**config.mk**
```make
export PLATFORM = asap7
export DESIGN_NAME = i2s_sample_tx
export DESIGN_NICKNAME = d
export VERILOG_FILES = /design/src/rtl/audio_pkg.sv /design/src/rtl/i2s_clk_gen.sv /design/src/rtl/i2s_sample_tx.sv
export SDC_FILE = /design/constraint.sdc
export NUM_CORES = 1
export LEC_CHECK = 0
export BUFFER_PORTS_ARGS = -buffer_cell BUFx2_ASAP7_75t_R
export CAP_MARGIN = 10
export CORE_MARGIN = 0.5
export CORE_UTILIZATION = 50
export CORNER = WC
export DETAILED_ROUTE_END_ITERATION = 8
export PLACE_DENSITY = 0.85
export SLEW_MARGIN = 10
export SYNTH_ARGS = -nofsm -noshare
export SYNTH_HDL_FRONTEND = slang
export SYNTH_SLANG_ARGS = --single-unit
```
**constraint.sdc**
```tcl
# times in ps, capacitances in fF
create_clock -name clk -period 355 [get_ports clk]
set_clock_uncertainty 10 [all_clocks]
set_input_delay 35.5 -clock clk [delete_from_list [all_inputs] [get_ports clk]]
set_output_delay 35.5 -clock clk [all_outputs]
set_load 2 [all_outputs]
```
**src/rtl/audio_pkg.sv**
```systemverilog
// Shared audio definitions: default sample width, signed sample type and
// the I2S slot indices where each channel's MSB appears.
package audio_pkg;

  localparam int DEFAULT_SAMPLE_BITS = 16;

  typedef logic signed [DEFAULT_SAMPLE_BITS-1:0] sample_t;

  // I2S delays each word by one slot relative to the lrck transition.
  localparam int LEFT_FIRST_SLOT  = 1;
  localparam int RIGHT_FIRST_SLOT = DEFAULT_SAMPLE_BITS + 1;

endpackage

```
**src/rtl/i2s_clk_gen.sv**
```systemverilog
// I2S timing: clk divider and slot counter producing bclk, lrck, the
// per-frame request strobe and a last-cycle-of-slot marker.
module i2s_clk_gen #(
  parameter int BCLK_HALF   = 4,
  parameter int SAMPLE_BITS = 16,
  localparam int DW = $clog2(2 * BCLK_HALF),
  localparam int SW = $clog2(2 * SAMPLE_BITS)
) (
  input  logic          clk,
  input  logic          reset,
  input  logic          tx_enable,
  output logic          bclk,
  output logic          lrck,
  output logic          strobe,
  output logic          slot_end,
  output logic [SW-1:0] slot_idx
);

  localparam logic [DW-1:0] DIV_LAST  = DW'(2 * BCLK_HALF - 1);
  localparam logic [SW-1:0] SLOT_LAST = SW'(2 * SAMPLE_BITS - 1);

  logic [DW-1:0] div_q, div_d;
  logic [SW-1:0] slot_q, slot_d;

  always_ff @(posedge clk or posedge reset) begin
    if (reset) begin
      div_q  <= '0;
      slot_q <= '0;
    end else begin
      div_q  <= div_d;
      slot_q <= slot_d;
    end
  end

  // Disabled holds both counters at zero so enable always starts a fresh frame.
  always_comb begin
    div_d  = '0;
    slot_d = '0;
    if (tx_enable) begin
      slot_d = slot_q;
      if (div_q == DIV_LAST) begin
        slot_d = (slot_q == SLOT_LAST) ? '0 : slot_q + SW'(1);
      end else begin
        div_d = div_q + DW'(1);
      end
    end
  end

  assign bclk     = (div_q >= DW'(BCLK_HALF));
  assign lrck     = (slot_q >= SW'(SAMPLE_BITS));
  assign slot_end = tx_enable && (div_q == DIV_LAST);
  assign slot_idx = slot_q;
  // Gated by reset so the strobe is silent while reset is held with enable high.
  assign strobe   = tx_enable && !reset && (div_q == '0) && (slot_q == '0);

endmodule

```
**src/rtl/i2s_sample_tx.sv**
```systemverilog
// I2S sample transmitter: requests one sample per frame and serializes it MSB
// first. Define I2S_SAMPLE_TX_STEREO_EN for a separate right-channel input.
module i2s_sample_tx
  import audio_pkg::*;
#(
  parameter int BCLK_HALF   = 4,
  parameter int SAMPLE_BITS = DEFAULT_SAMPLE_BITS
) (
  input  logic                          clk,
  input  logic                          reset,
  input  logic                          tx_enable,
  input  logic signed [SAMPLE_BITS-1:0] sample_left,
`ifdef I2S_SAMPLE_TX_STEREO_EN
  input  logic signed [SAMPLE_BITS-1:0] sample_right,
`endif
  output logic                          new_sample_ready,
  output logic                          bclk,
  output logic                          lrck,
  output logic                          sdata
);

  localparam int SW = $clog2(2 * SAMPLE_BITS);

  logic          slot_end;
  logic [SW-1:0] slot_idx;
  logic          capture;
  logic [SAMPLE_BITS-1:0]   right_src;
  logic [2*SAMPLE_BITS-1:0] shift_q;

  i2s_clk_gen #(
    .BCLK_HALF  (BCLK_HALF),
    .SAMPLE_BITS(SAMPLE_BITS)
  ) u_clk_gen (
    .clk      (clk),
    .reset    (reset),
    .tx_enable(tx_enable),
    .bclk     (bclk),
    .lrck     (lrck),
    .strobe   (new_sample_ready),
    .slot_end (slot_end),
    .slot_idx (slot_idx)
  );

`ifdef I2S_SAMPLE_TX_STEREO_EN
  assign right_src = sample_right;
`else
  assign right_src = sample_left;
`endif

  assign capture = slot_end && (slot_idx == SW'(LEFT_FIRST_SLOT - 1));

  // One shift per slot boundary; the last shift of a frame leaves the right
  // LSB on sdata for slot 0 of the following frame.
  always_ff @(posedge clk or posedge reset) begin
    if (reset) begin
      shift_q <= '0;
    end else if (!tx_enable) begin
      shift_q <= '0;
    end else if (capture) begin
      shift_q <= {sample_left, right_src};
    end else if (slot_end) begin
      shift_q <= shift_q << 1;
    end
  end

  assign sdata = shift_q[2*SAMPLE_BITS-1];

endmodule

```
# Yosys cells after proc, flatten, opt, wreduce, memory -nomap -nowiden

Index checks and enable logic that the tools add are counted.
Widths: inputs -> output; s select.

Reduce and logical (&&, ||, !) cells: 8
$add $sub $neg: 2
Eq/ne operators: 4
Mux-type cells: 8
Order comparisons: 2

Operator list:

| kind                | number |
|---|---|
| $mux 32             | 3 |
| $mux 5              | 3 |
| $mux 3              | 2 |
| $add 5x1->5 const B | 1 |
| $eq 5x5->1 const B  | 1 |
| $ge 5x5->1 const B  | 1 |
| $logic_and 1x1->1   | 5 |
| $logic_not 5->1     | 1 |
| $add 3x1->3 const B | 1 |
| $eq 3x3->1 const B  | 1 |
| $ge 3x3->1 const B  | 1 |
| $logic_not 3->1     | 1 |
| $ne 3x1->1 const B  | 1 |
| $ne 2x1->1 const B  | 1 |
| $logic_not 1->1     | 1 |

Output and inout port bits: 4
Register bits: 40
Word-level logic and storage cells: 27

# Depth between registers and ports, before layout

Gate-level depths: netlist (run 1).

Depth after elaboration: 5
Depth in mapped cells: 6

# By module

Synthesis (run 1) repeated with hierarchy kept, for this count alone.

Cells, all modules: 277
Area, all modules: 37.529 µm²

By module, submodules not included:

| module        | cells each | instances | area each (µm²) | seq. area each (µm²) |
|---|---|---|---|---|
| i2s_sample_tx | 233        | 1         | 31.099          | 12.131 |
| i2s_clk_gen   | 44         | 1         | 6.430           | 3.033 |

# Worst setup path before layout (run 1)

OpenSTA, ideal clock, no wires.

Path type: in2out
Start: in reset
End: out new_sample_ready
Data arrival time: 339.6 ps
Cell stages on the path: 2
Slack: -30.1 ps
Required time: 309.5 ps
Cells stage by stage: INVx1 > AND5x1

Longest elaborated chain between the ends: 4

Ends and longest elaborated chain:

| element                        | line                | source |
|---|---|---|
| start: declaration             | i2s_sample_tx.sv:10 | `input logic reset,` |
| $logic_not 1->1                | i2s_clk_gen.sv:54   | `assign strobe = tx_enable && !reset && (div_q == '0) && (slot_q == '0);` |
| $logic_and 1x1->1 (3 in a row) | i2s_clk_gen.sv:54   |  |
| end: declaration               | i2s_sample_tx.sv:16 | `output logic new_sample_ready,` |

Every way passes these cells.

# Final worst setup path (run 1)

Start: reg u_clk_gen.div_q[0]
End: reg shift_q[25]

Longest elaborated chain between the ends: 5

Ends and longest elaborated chain:

| element                  | line                | source |
|---|---|---|
| start: declaration       | i2s_clk_gen.sv:22   | `logic [DW-1:0] div_q, div_d;` |
| start signal: assignment | i2s_clk_gen.sv:30   | `div_q <= div_d;` |
| $eq 3x3->1 (*)           | i2s_clk_gen.sv:51   | `assign slot_end = tx_enable && (div_q == DIV_LAST);` |
| $logic_and 1x1->1 (*)    | i2s_clk_gen.sv:51   |  |
| $logic_and 1x1->1        | i2s_sample_tx.sv:50 | `assign capture = slot_end && (slot_idx == SW'(LEFT_FIRST_SLOT - 1));` |
| $mux 32                  | i2s_sample_tx.sv:59 | `end else if (capture) begin` |
| $mux 32                  | i2s_sample_tx.sv:57 | `end else if (!tx_enable) begin` |
| end signal: assignment   | i2s_sample_tx.sv:60 | `shift_q <= {sample_left, right_src};` |
| end signal: assignment   | i2s_sample_tx.sv:62 | `shift_q <= shift_q << 1;` |
| end: declaration         | i2s_sample_tx.sv:28 | `logic [2*SAMPLE_BITS-1:0] shift_q;` |

Mark *: on every way between the ends. The rest lies on a longest branch, timed or not.
A chain may end at the register's enable or synchronous reset.

==> impl_metrics.toml, run 1 <==
[sta]
whs_ps = 4.85
hold_viol = 0
grt_setup_unrepaired = "yes"
worst_slew_pin_slew_ps = 184
tns_ps = -682
slew_headroom = 0.426
layout_min_cycle_time_ps = 381
max_freq_mhz = 2630
min_period_over_period = 1.07
setup_viol = 37
fin_ws_ps = -25.7
maxSlewViolCount = 0

[clock_network]
cts-root-buf = "BUFx2"
path_clk_slew_ps = 49
clkLatencyLatePin_ps = 79
h-tree-depth = 2
tritoncts = "done"
cts_sinks = 40
cts_buffers = 5
ctsLongestPathBuffers = 2

[critical_path]
cpPeakStageDelay_ps = 108
crit_family = "flip-flops"
arrival_ps = 420
startpoint_type = "flip-flop"
crit_fanout = 14
reg2reg_slack_ps = -26
cp_num_cells = 6
reg2reg_from = "u_clk_gen.div_q[0]$_DFF_PP0_"
ff2ff_path_depth = 6
crit_chain = "BUFx6f -> BUFx6f -> NOR3x2 -> BUFx12f -> AND4x1 -> AO221x1"
critPathBufInv = 3
crit_path_end_kind = "flip-flop"
r2r_end = "shift_q[25]$_DFFE_PP0P_"
required_ps = 394
crit_path_top_delay_cell = "DFFASRHQNx1"
worstSetupPathType = "reg2reg"
crit_top_cell = "BUFx6f"

[logic_synthesis]
syn_inst = 201
ys.flop_type = "DFFASRHQNx1"
synth_warnings = 1
synth_top_area_frac = 0.487
synth_cell_types = 26
synthTopCellsByArea = "DFFASRHQNx1 (49%), AO221x2 (9.3%), AND3x1 (9.0%), AO221x1 (6.1%), AND4x1 (5.6%)"
async_flop_share = 1.00
postSynthAreaPerCell_sq_um = 0.155
yosysMostFrequentCell = "DFFASRHQNx1"
yosysTopAreaCell = "DFFASRHQNx1"
synth_area_sq_um = 31.1
ys_ff_latch = 40
synthTopCellsByCount = "DFFASRHQNx1 (40), INVx1 (35), AND3x1 (32), AO221x2 (18), AND4x1 (17)"
yosysSeqAreaShare = 0.487

[place]
portBuffers = 22
dp_hpwl_um = 374
gp_congestion = 0.516

[finish]
seq_area_sq_um = 15.2
area_growth_pct = 26.3
nNetsFinal = 315
multi_input_area_sq_um = 12.4
layout-drive-gt1-share = 0.372
n_fill_cell = 293
antenna_cells = 0
finalCoreUtilization = 0.641

[power_and_ir_drop]
comb_power_share = 0.164
p_int_w = 0.0000903
clkPwrFrac = 0.400
p_leak_nw = 432
power.density_nw_per_um2 = 3430
sw_frac_of_total = 0.328
seqPwrFrac = 0.436
peakVddDrop_v = 0.00132
switchingPower_w = 0.0000443
power.total_w = 0.000135

[flow_run]
maxCapViolations = 0

[routing]
antenna_left = 0
drt_first_pass_iters = 4
num_vias = 2408
drc_errors = 0
routed_wl_um = 577
drt-initial-drc-count = 116
wl_per_cell_um = 1.63
via_per_inst = 6.80

[status]
violations = "setup timing"
status = "complete, but fails checks"

[global_routing]
grt_pass1_vias = 2112
overflow = 0
grt_usage = 0.0929
grt_start_max_net_pins = 41
grt_pass1_wl_um = 926

[floorplan]
core_area_sq_um = 61.3
dieArea_sq_um = 79.0
initial_utilization = 0.508
die_w_um = 8.89
die-height_um = 8.89
io_pins = 23
rows = 29

[min_path]
whs_endpoint = "u_clk_gen.div_q[2]$_DFF_PP0_"
min_from = "tx_enable"
hp-class = "in2reg"
min_path_cells = 3
-- logic make-up after synthesis --
| kind of cell | count (synthesis) | synth area share |
|---|---|---|
| other cells | 1 | 0.00141 |
| flops | 40 | 0.487 |
| buf+inv | 56 | 0.114 |
| xor+xnor | 3 | 0.0159 |
| compound gates | 37 | 0.175 |
| simple gates | 64 | 0.206 |
-- metrics by stage --
step | cells | setup slack, ps | instance area, sq um
2_1_floorplan | 240 | -4.79 | 32.8
3_3_place_gp | 318 | 7.99 | 36.0
3_5_place_dp | 318 | 2.68 | 36.0
4_1_cts | 342 | -23.3 | 38.1
5_1_grt | 354 | -35.3 | 39.3
6_report | 354 | -25.7 | 39.3
-- final cells by class --
class / count / area share
tie: 40 / 0.0445
timing repair buffer: 70 / 0.155
clock buffer: 7 / 0.0163
sequential: 40 / 0.386
multi-input combinational: 104 / 0.316
inverter: 35 / 0.0393
tap: 58 / 0.0430
-- metal layers --
metal | share of wire | GRT usage | up-vias | wire length, um
M1 | - | - | 871 | -
M2 | 0.30 | 0.208 | 1264 | 174
M3 | 0.54 | 0.199 | 241 | 311
M4 | 0.13 | 0.0212 | 32 | 77
M5 | 0.024 | 0.0238 | 0 | 14
M6 | 0 | 0 | 0 | 0
M7 | 0 | 0 | - | 0
-- tightest hold or removal path, delay by kind of cell --
| family | cells | cell delay (ps) |
|---|---|---|
| buf+inv | 2 | 58 |
| simple gates | 1 | 29 |
-- state kept, by name (all words and copies together), names as in the netlist --
register and cells:
shift_q 32, u_clk_gen.slot_idx 5, u_clk_gen.div_q 3
-- how the worst max path moves through the flow --
stage                                      startpoint                           endpoint
global route        u_clk_gen.slot_idx[1]$_DFFE_PP0P_                   new_sample_ready
CTS                 u_clk_gen.slot_idx[1]$_DFFE_PP0P_                   new_sample_ready
detailed placement       u_clk_gen.div_q[2]$_DFF_PP0_  u_clk_gen.slot_idx[4]$_DFFE_PP0P_
finish                   u_clk_gen.div_q[0]$_DFF_PP0_            shift_q[25]$_DFFE_PP0P_
floorplan                u_clk_gen.div_q[2]$_DFF_PP0_  u_clk_gen.slot_idx[3]$_DFFE_PP0P_
global placement         u_clk_gen.div_q[2]$_DFF_PP0_  u_clk_gen.slot_idx[4]$_DFFE_PP0P_
-- power groups by stage --
stage	combinational [W]	clock, W	sequential, W
finish	0.0000221	0.0000540	0.0000589
global route	0.0000233	0.0000577	0.0000589
CTS	0.0000204	0.0000547	0.0000589
detailed placement	0.0000177	0	0.0000611
global placement	0.0000175	0	0.0000611
floorplan	0.0000130	0	0.0000615
-- what timing repair did --
action	4_1_cts	5_1_grt
resized for setup	7	10
pin swaps	19	0
setup buffers	9	0
hold buffers	8	9
cloned	0	3
hold endpoints to repair	17	18
setup endpoints to repair	3	37
-- layout by cell type, fill, tap and decap left out, drive strengths merged, types with 2 or more instances in the layout --
cell type / n
AND2: 5
AO221: 31
BUF: 77
AND5: 2
AND4: 17
INV: 35
DFFASRHQN: 40
OR3: 2
AND3: 34
XOR2: 2
TIEHI: 40
OAI21: 4
Power figures use the tool's default switching activity.
==> run 2: changes to the inputs <==
--- a/config.mk
+++ b/config.mk
@@ -6,12 +6,13 @@
 export NUM_CORES = 1
 export LEC_CHECK = 0
 export BUFFER_PORTS_ARGS = -buffer_cell BUFx2_ASAP7_75t_R
-export CAP_MARGIN = 10
+export CAP_MARGIN = 0
 export CORE_MARGIN = 0.5
 export CORE_UTILIZATION = 50
 export CORNER = WC
 export DETAILED_ROUTE_END_ITERATION = 8
-export PLACE_DENSITY = 0.85
+export PLACE_DENSITY = 0.82
+export SKIP_CTS_REPAIR_TIMING = 1
 export SLEW_MARGIN = 10
 export SYNTH_ARGS = -nofsm -noshare
 export SYNTH_HDL_FRONTEND = slang
==> constraint.sdc (replaced) <==
# times in ps, capacitances in fF
create_clock -name clk -period 490 [get_ports clk]
set_clock_uncertainty 10 [all_clocks]
set_input_delay 49 -clock clk [delete_from_list [all_inputs] [get_ports clk]]
set_output_delay 49 -clock clk [all_outputs]
set_load 2 [all_outputs]
==> impl_metrics.toml, run 2 (synthesis results as in run 1) <==
[status]
status = "finished, final reports clean"

[finish]
largest_reg_flops = 32
top_register = "shift_q"
n_fill_cell = 326
final_area_sq_um = 35.6
nNetsFinal = 275
area_growth_pct = 14.4
layout-drive-gt1-share = 0.276
seq_area_sq_um = 15.2
multi_input_area_sq_um = 12.4
final_cell_mix = "DFFASRHQNx1 (40), TIEHIx1 (40), INVx1 (34)"
antenna_cells = 0

[sta]
tns_ps = 0
layout_min_cycle_time_ps = 432
worst_slew_pin_slew_ps = 176
max_freq_mhz = 2320
setup_viol = 0
whs_ps = 8.15
grt_setup_unrepaired = "no"
min_period_over_period = 0.881
maxSlewViolCount = 0
slew_headroom = 0.449
hold_viol = 0

[global_routing]
overflow = 0
grt_pass1_wl_um = 851
grt_start_max_net_pins = 41
grt_pass1_vias = 1936
grt_usage = 0.0863

[floorplan]
initial_utilization = 0.508
die-height_um = 8.89
die_w_um = 8.89
dieArea_sq_um = 79.0
io_pins = 23
core_area_sq_um = 61.3
rows = 29

[critical_path]
reg2reg_slack_ps = 90
critPathBufInv = 1
startpoint_type = "flip-flop"
arrival_ps = 373
reg2reg_from = "u_clk_gen.div_q[2]$_DFF_PP0_"
crit_path_top_delay_cell = "DFFASRHQNx1"
crit_path_end_kind = "output port"
crit_fanout = 5
r2r_end = "shift_q[29]$_DFFE_PP0P_"
worstSetupPathType = "reg2out"
crit_chain = "AND5x2 -> AND5x1 -> BUFx2"
required_ps = 431
crit_family = "simple AND/OR/NAND/NOR gates"
cpPeakStageDelay_ps = 126
ff2ff_path_depth = 4

[clock_network]
h-tree-depth = 2
clkLatencyLatePin_ps = 80
cts_sinks = 40
cts-root-buf = "BUFx2"
path_clk_slew_ps = 54
ctsLongestPathBuffers = 2
tritoncts = "done"
cts_buffers = 5

[power_and_ir_drop]
p_leak_nw = 343
peakVddDrop_v = 0.000884
switchingPower_w = 0.0000312
power.total_w = 0.0000939
clkPwrFrac = 0.419
sw_frac_of_total = 0.332
power.density_nw_per_um2 = 2640
seqPwrFrac = 0.463
comb_power_share = 0.118
p_int_w = 0.0000624

[place]
gp_congestion = 0.544
dp_hpwl_um = 347
portBuffers = 22
place_area_sq_um = 34.7

[min_path]
min_from = "sample_left[8]"
min_path_cells = 3
whs_endpoint = "shift_q[8]$_DFFE_PP0P_"
hp-class = "in2reg"

[routing]
via_per_inst = 6.89
drt-initial-drc-count = 83
num_vias = 2171
drc_errors = 0
wl_per_cell_um = 1.63
routed_wl_um = 515
antenna_left = 0
drt_first_pass_iters = 4

[flow_run]
maxCapViolations = 0
==> run 2: changes by cell type in the layout (fill, tap and decap cells not counted) <==
cell     change
AND2x2       +1
AND2x4       -1
BUFx10       -1
BUFx12f      -1
BUFx2       -24
BUFx3        -8
BUFx5        +1
BUFx6f       -7
BUFx8        +1
==> run 2: metrics by stage <==
stage / utilization / cells / setup WS, ps
final: 0.581 / 315 / 58.3
after global routing: 0.581 / 315 / 43.0
after CTS: 0.577 / 312 / 9.24
after detailed placement: 0.566 / 304 / 101
after global placement: 0.566 / 304 / 105
after floorplan: - / 240 / 77.9
==> run 2: layout make-up <==
cell class	instances	area share
clock buffer	8	0.0192
timing repair buffer	30	0.0676
sequential	40	0.426
tap	58	0.0475
multi-input combinational	104	0.347
inverter	35	0.0434
tie	40	0.0491
==> run 2: worst min-delay path: stages <==
cell and delay, ps:
BUFx2 23, AND4x1 24, AO221x1 33
==> run 2: power by group through the flow <==
stage / clock [W] / combinational (W) / sequential [W]
finish: 0.0000393 / 0.0000111 / 0.0000435
global route: 0.0000416 / 0.0000119 / 0.0000436
CTS: 0.0000398 / 0.0000110 / 0.0000435
detailed placement: 0 / 0.0000110 / 0.0000450
global placement: 0 / 0.0000110 / 0.0000450
floorplan: 0 / 0.00000946 / 0.0000446
==> run 2: worst max path at each step <==
stage          cells after the start                      end  slack [ps]                         startpoint
6_report                           3         new_sample_ready          58  u_clk_gen.slot_idx[0]$_DFFE_PP0P_
5_1_grt                            3         new_sample_ready          43  u_clk_gen.slot_idx[0]$_DFFE_PP0P_
4_1_cts                            3         new_sample_ready           9  u_clk_gen.slot_idx[2]$_DFFE_PP0P_
3_5_place_dp                       4  shift_q[29]$_DFFE_PP0P_         101       u_clk_gen.div_q[2]$_DFF_PP0_
3_3_place_gp                       4  shift_q[19]$_DFFE_PP0P_         105       u_clk_gen.div_q[0]$_DFF_PP0_
2_1_floorplan                      2         new_sample_ready          78                              reset
==> run 2: metal layers <==
metal | global-route usage | routed length, um | vias to the layer above
M2 | 0.203 | 183 | 1193
M1 | - | - | 793
M7 | 0 | 0 | -
M6 | 0 | 0 | 0
M4 | 0.0223 | 52 | 22
M3 | 0.170 | 265 | 163
M5 | 0.0287 | 14 | 0
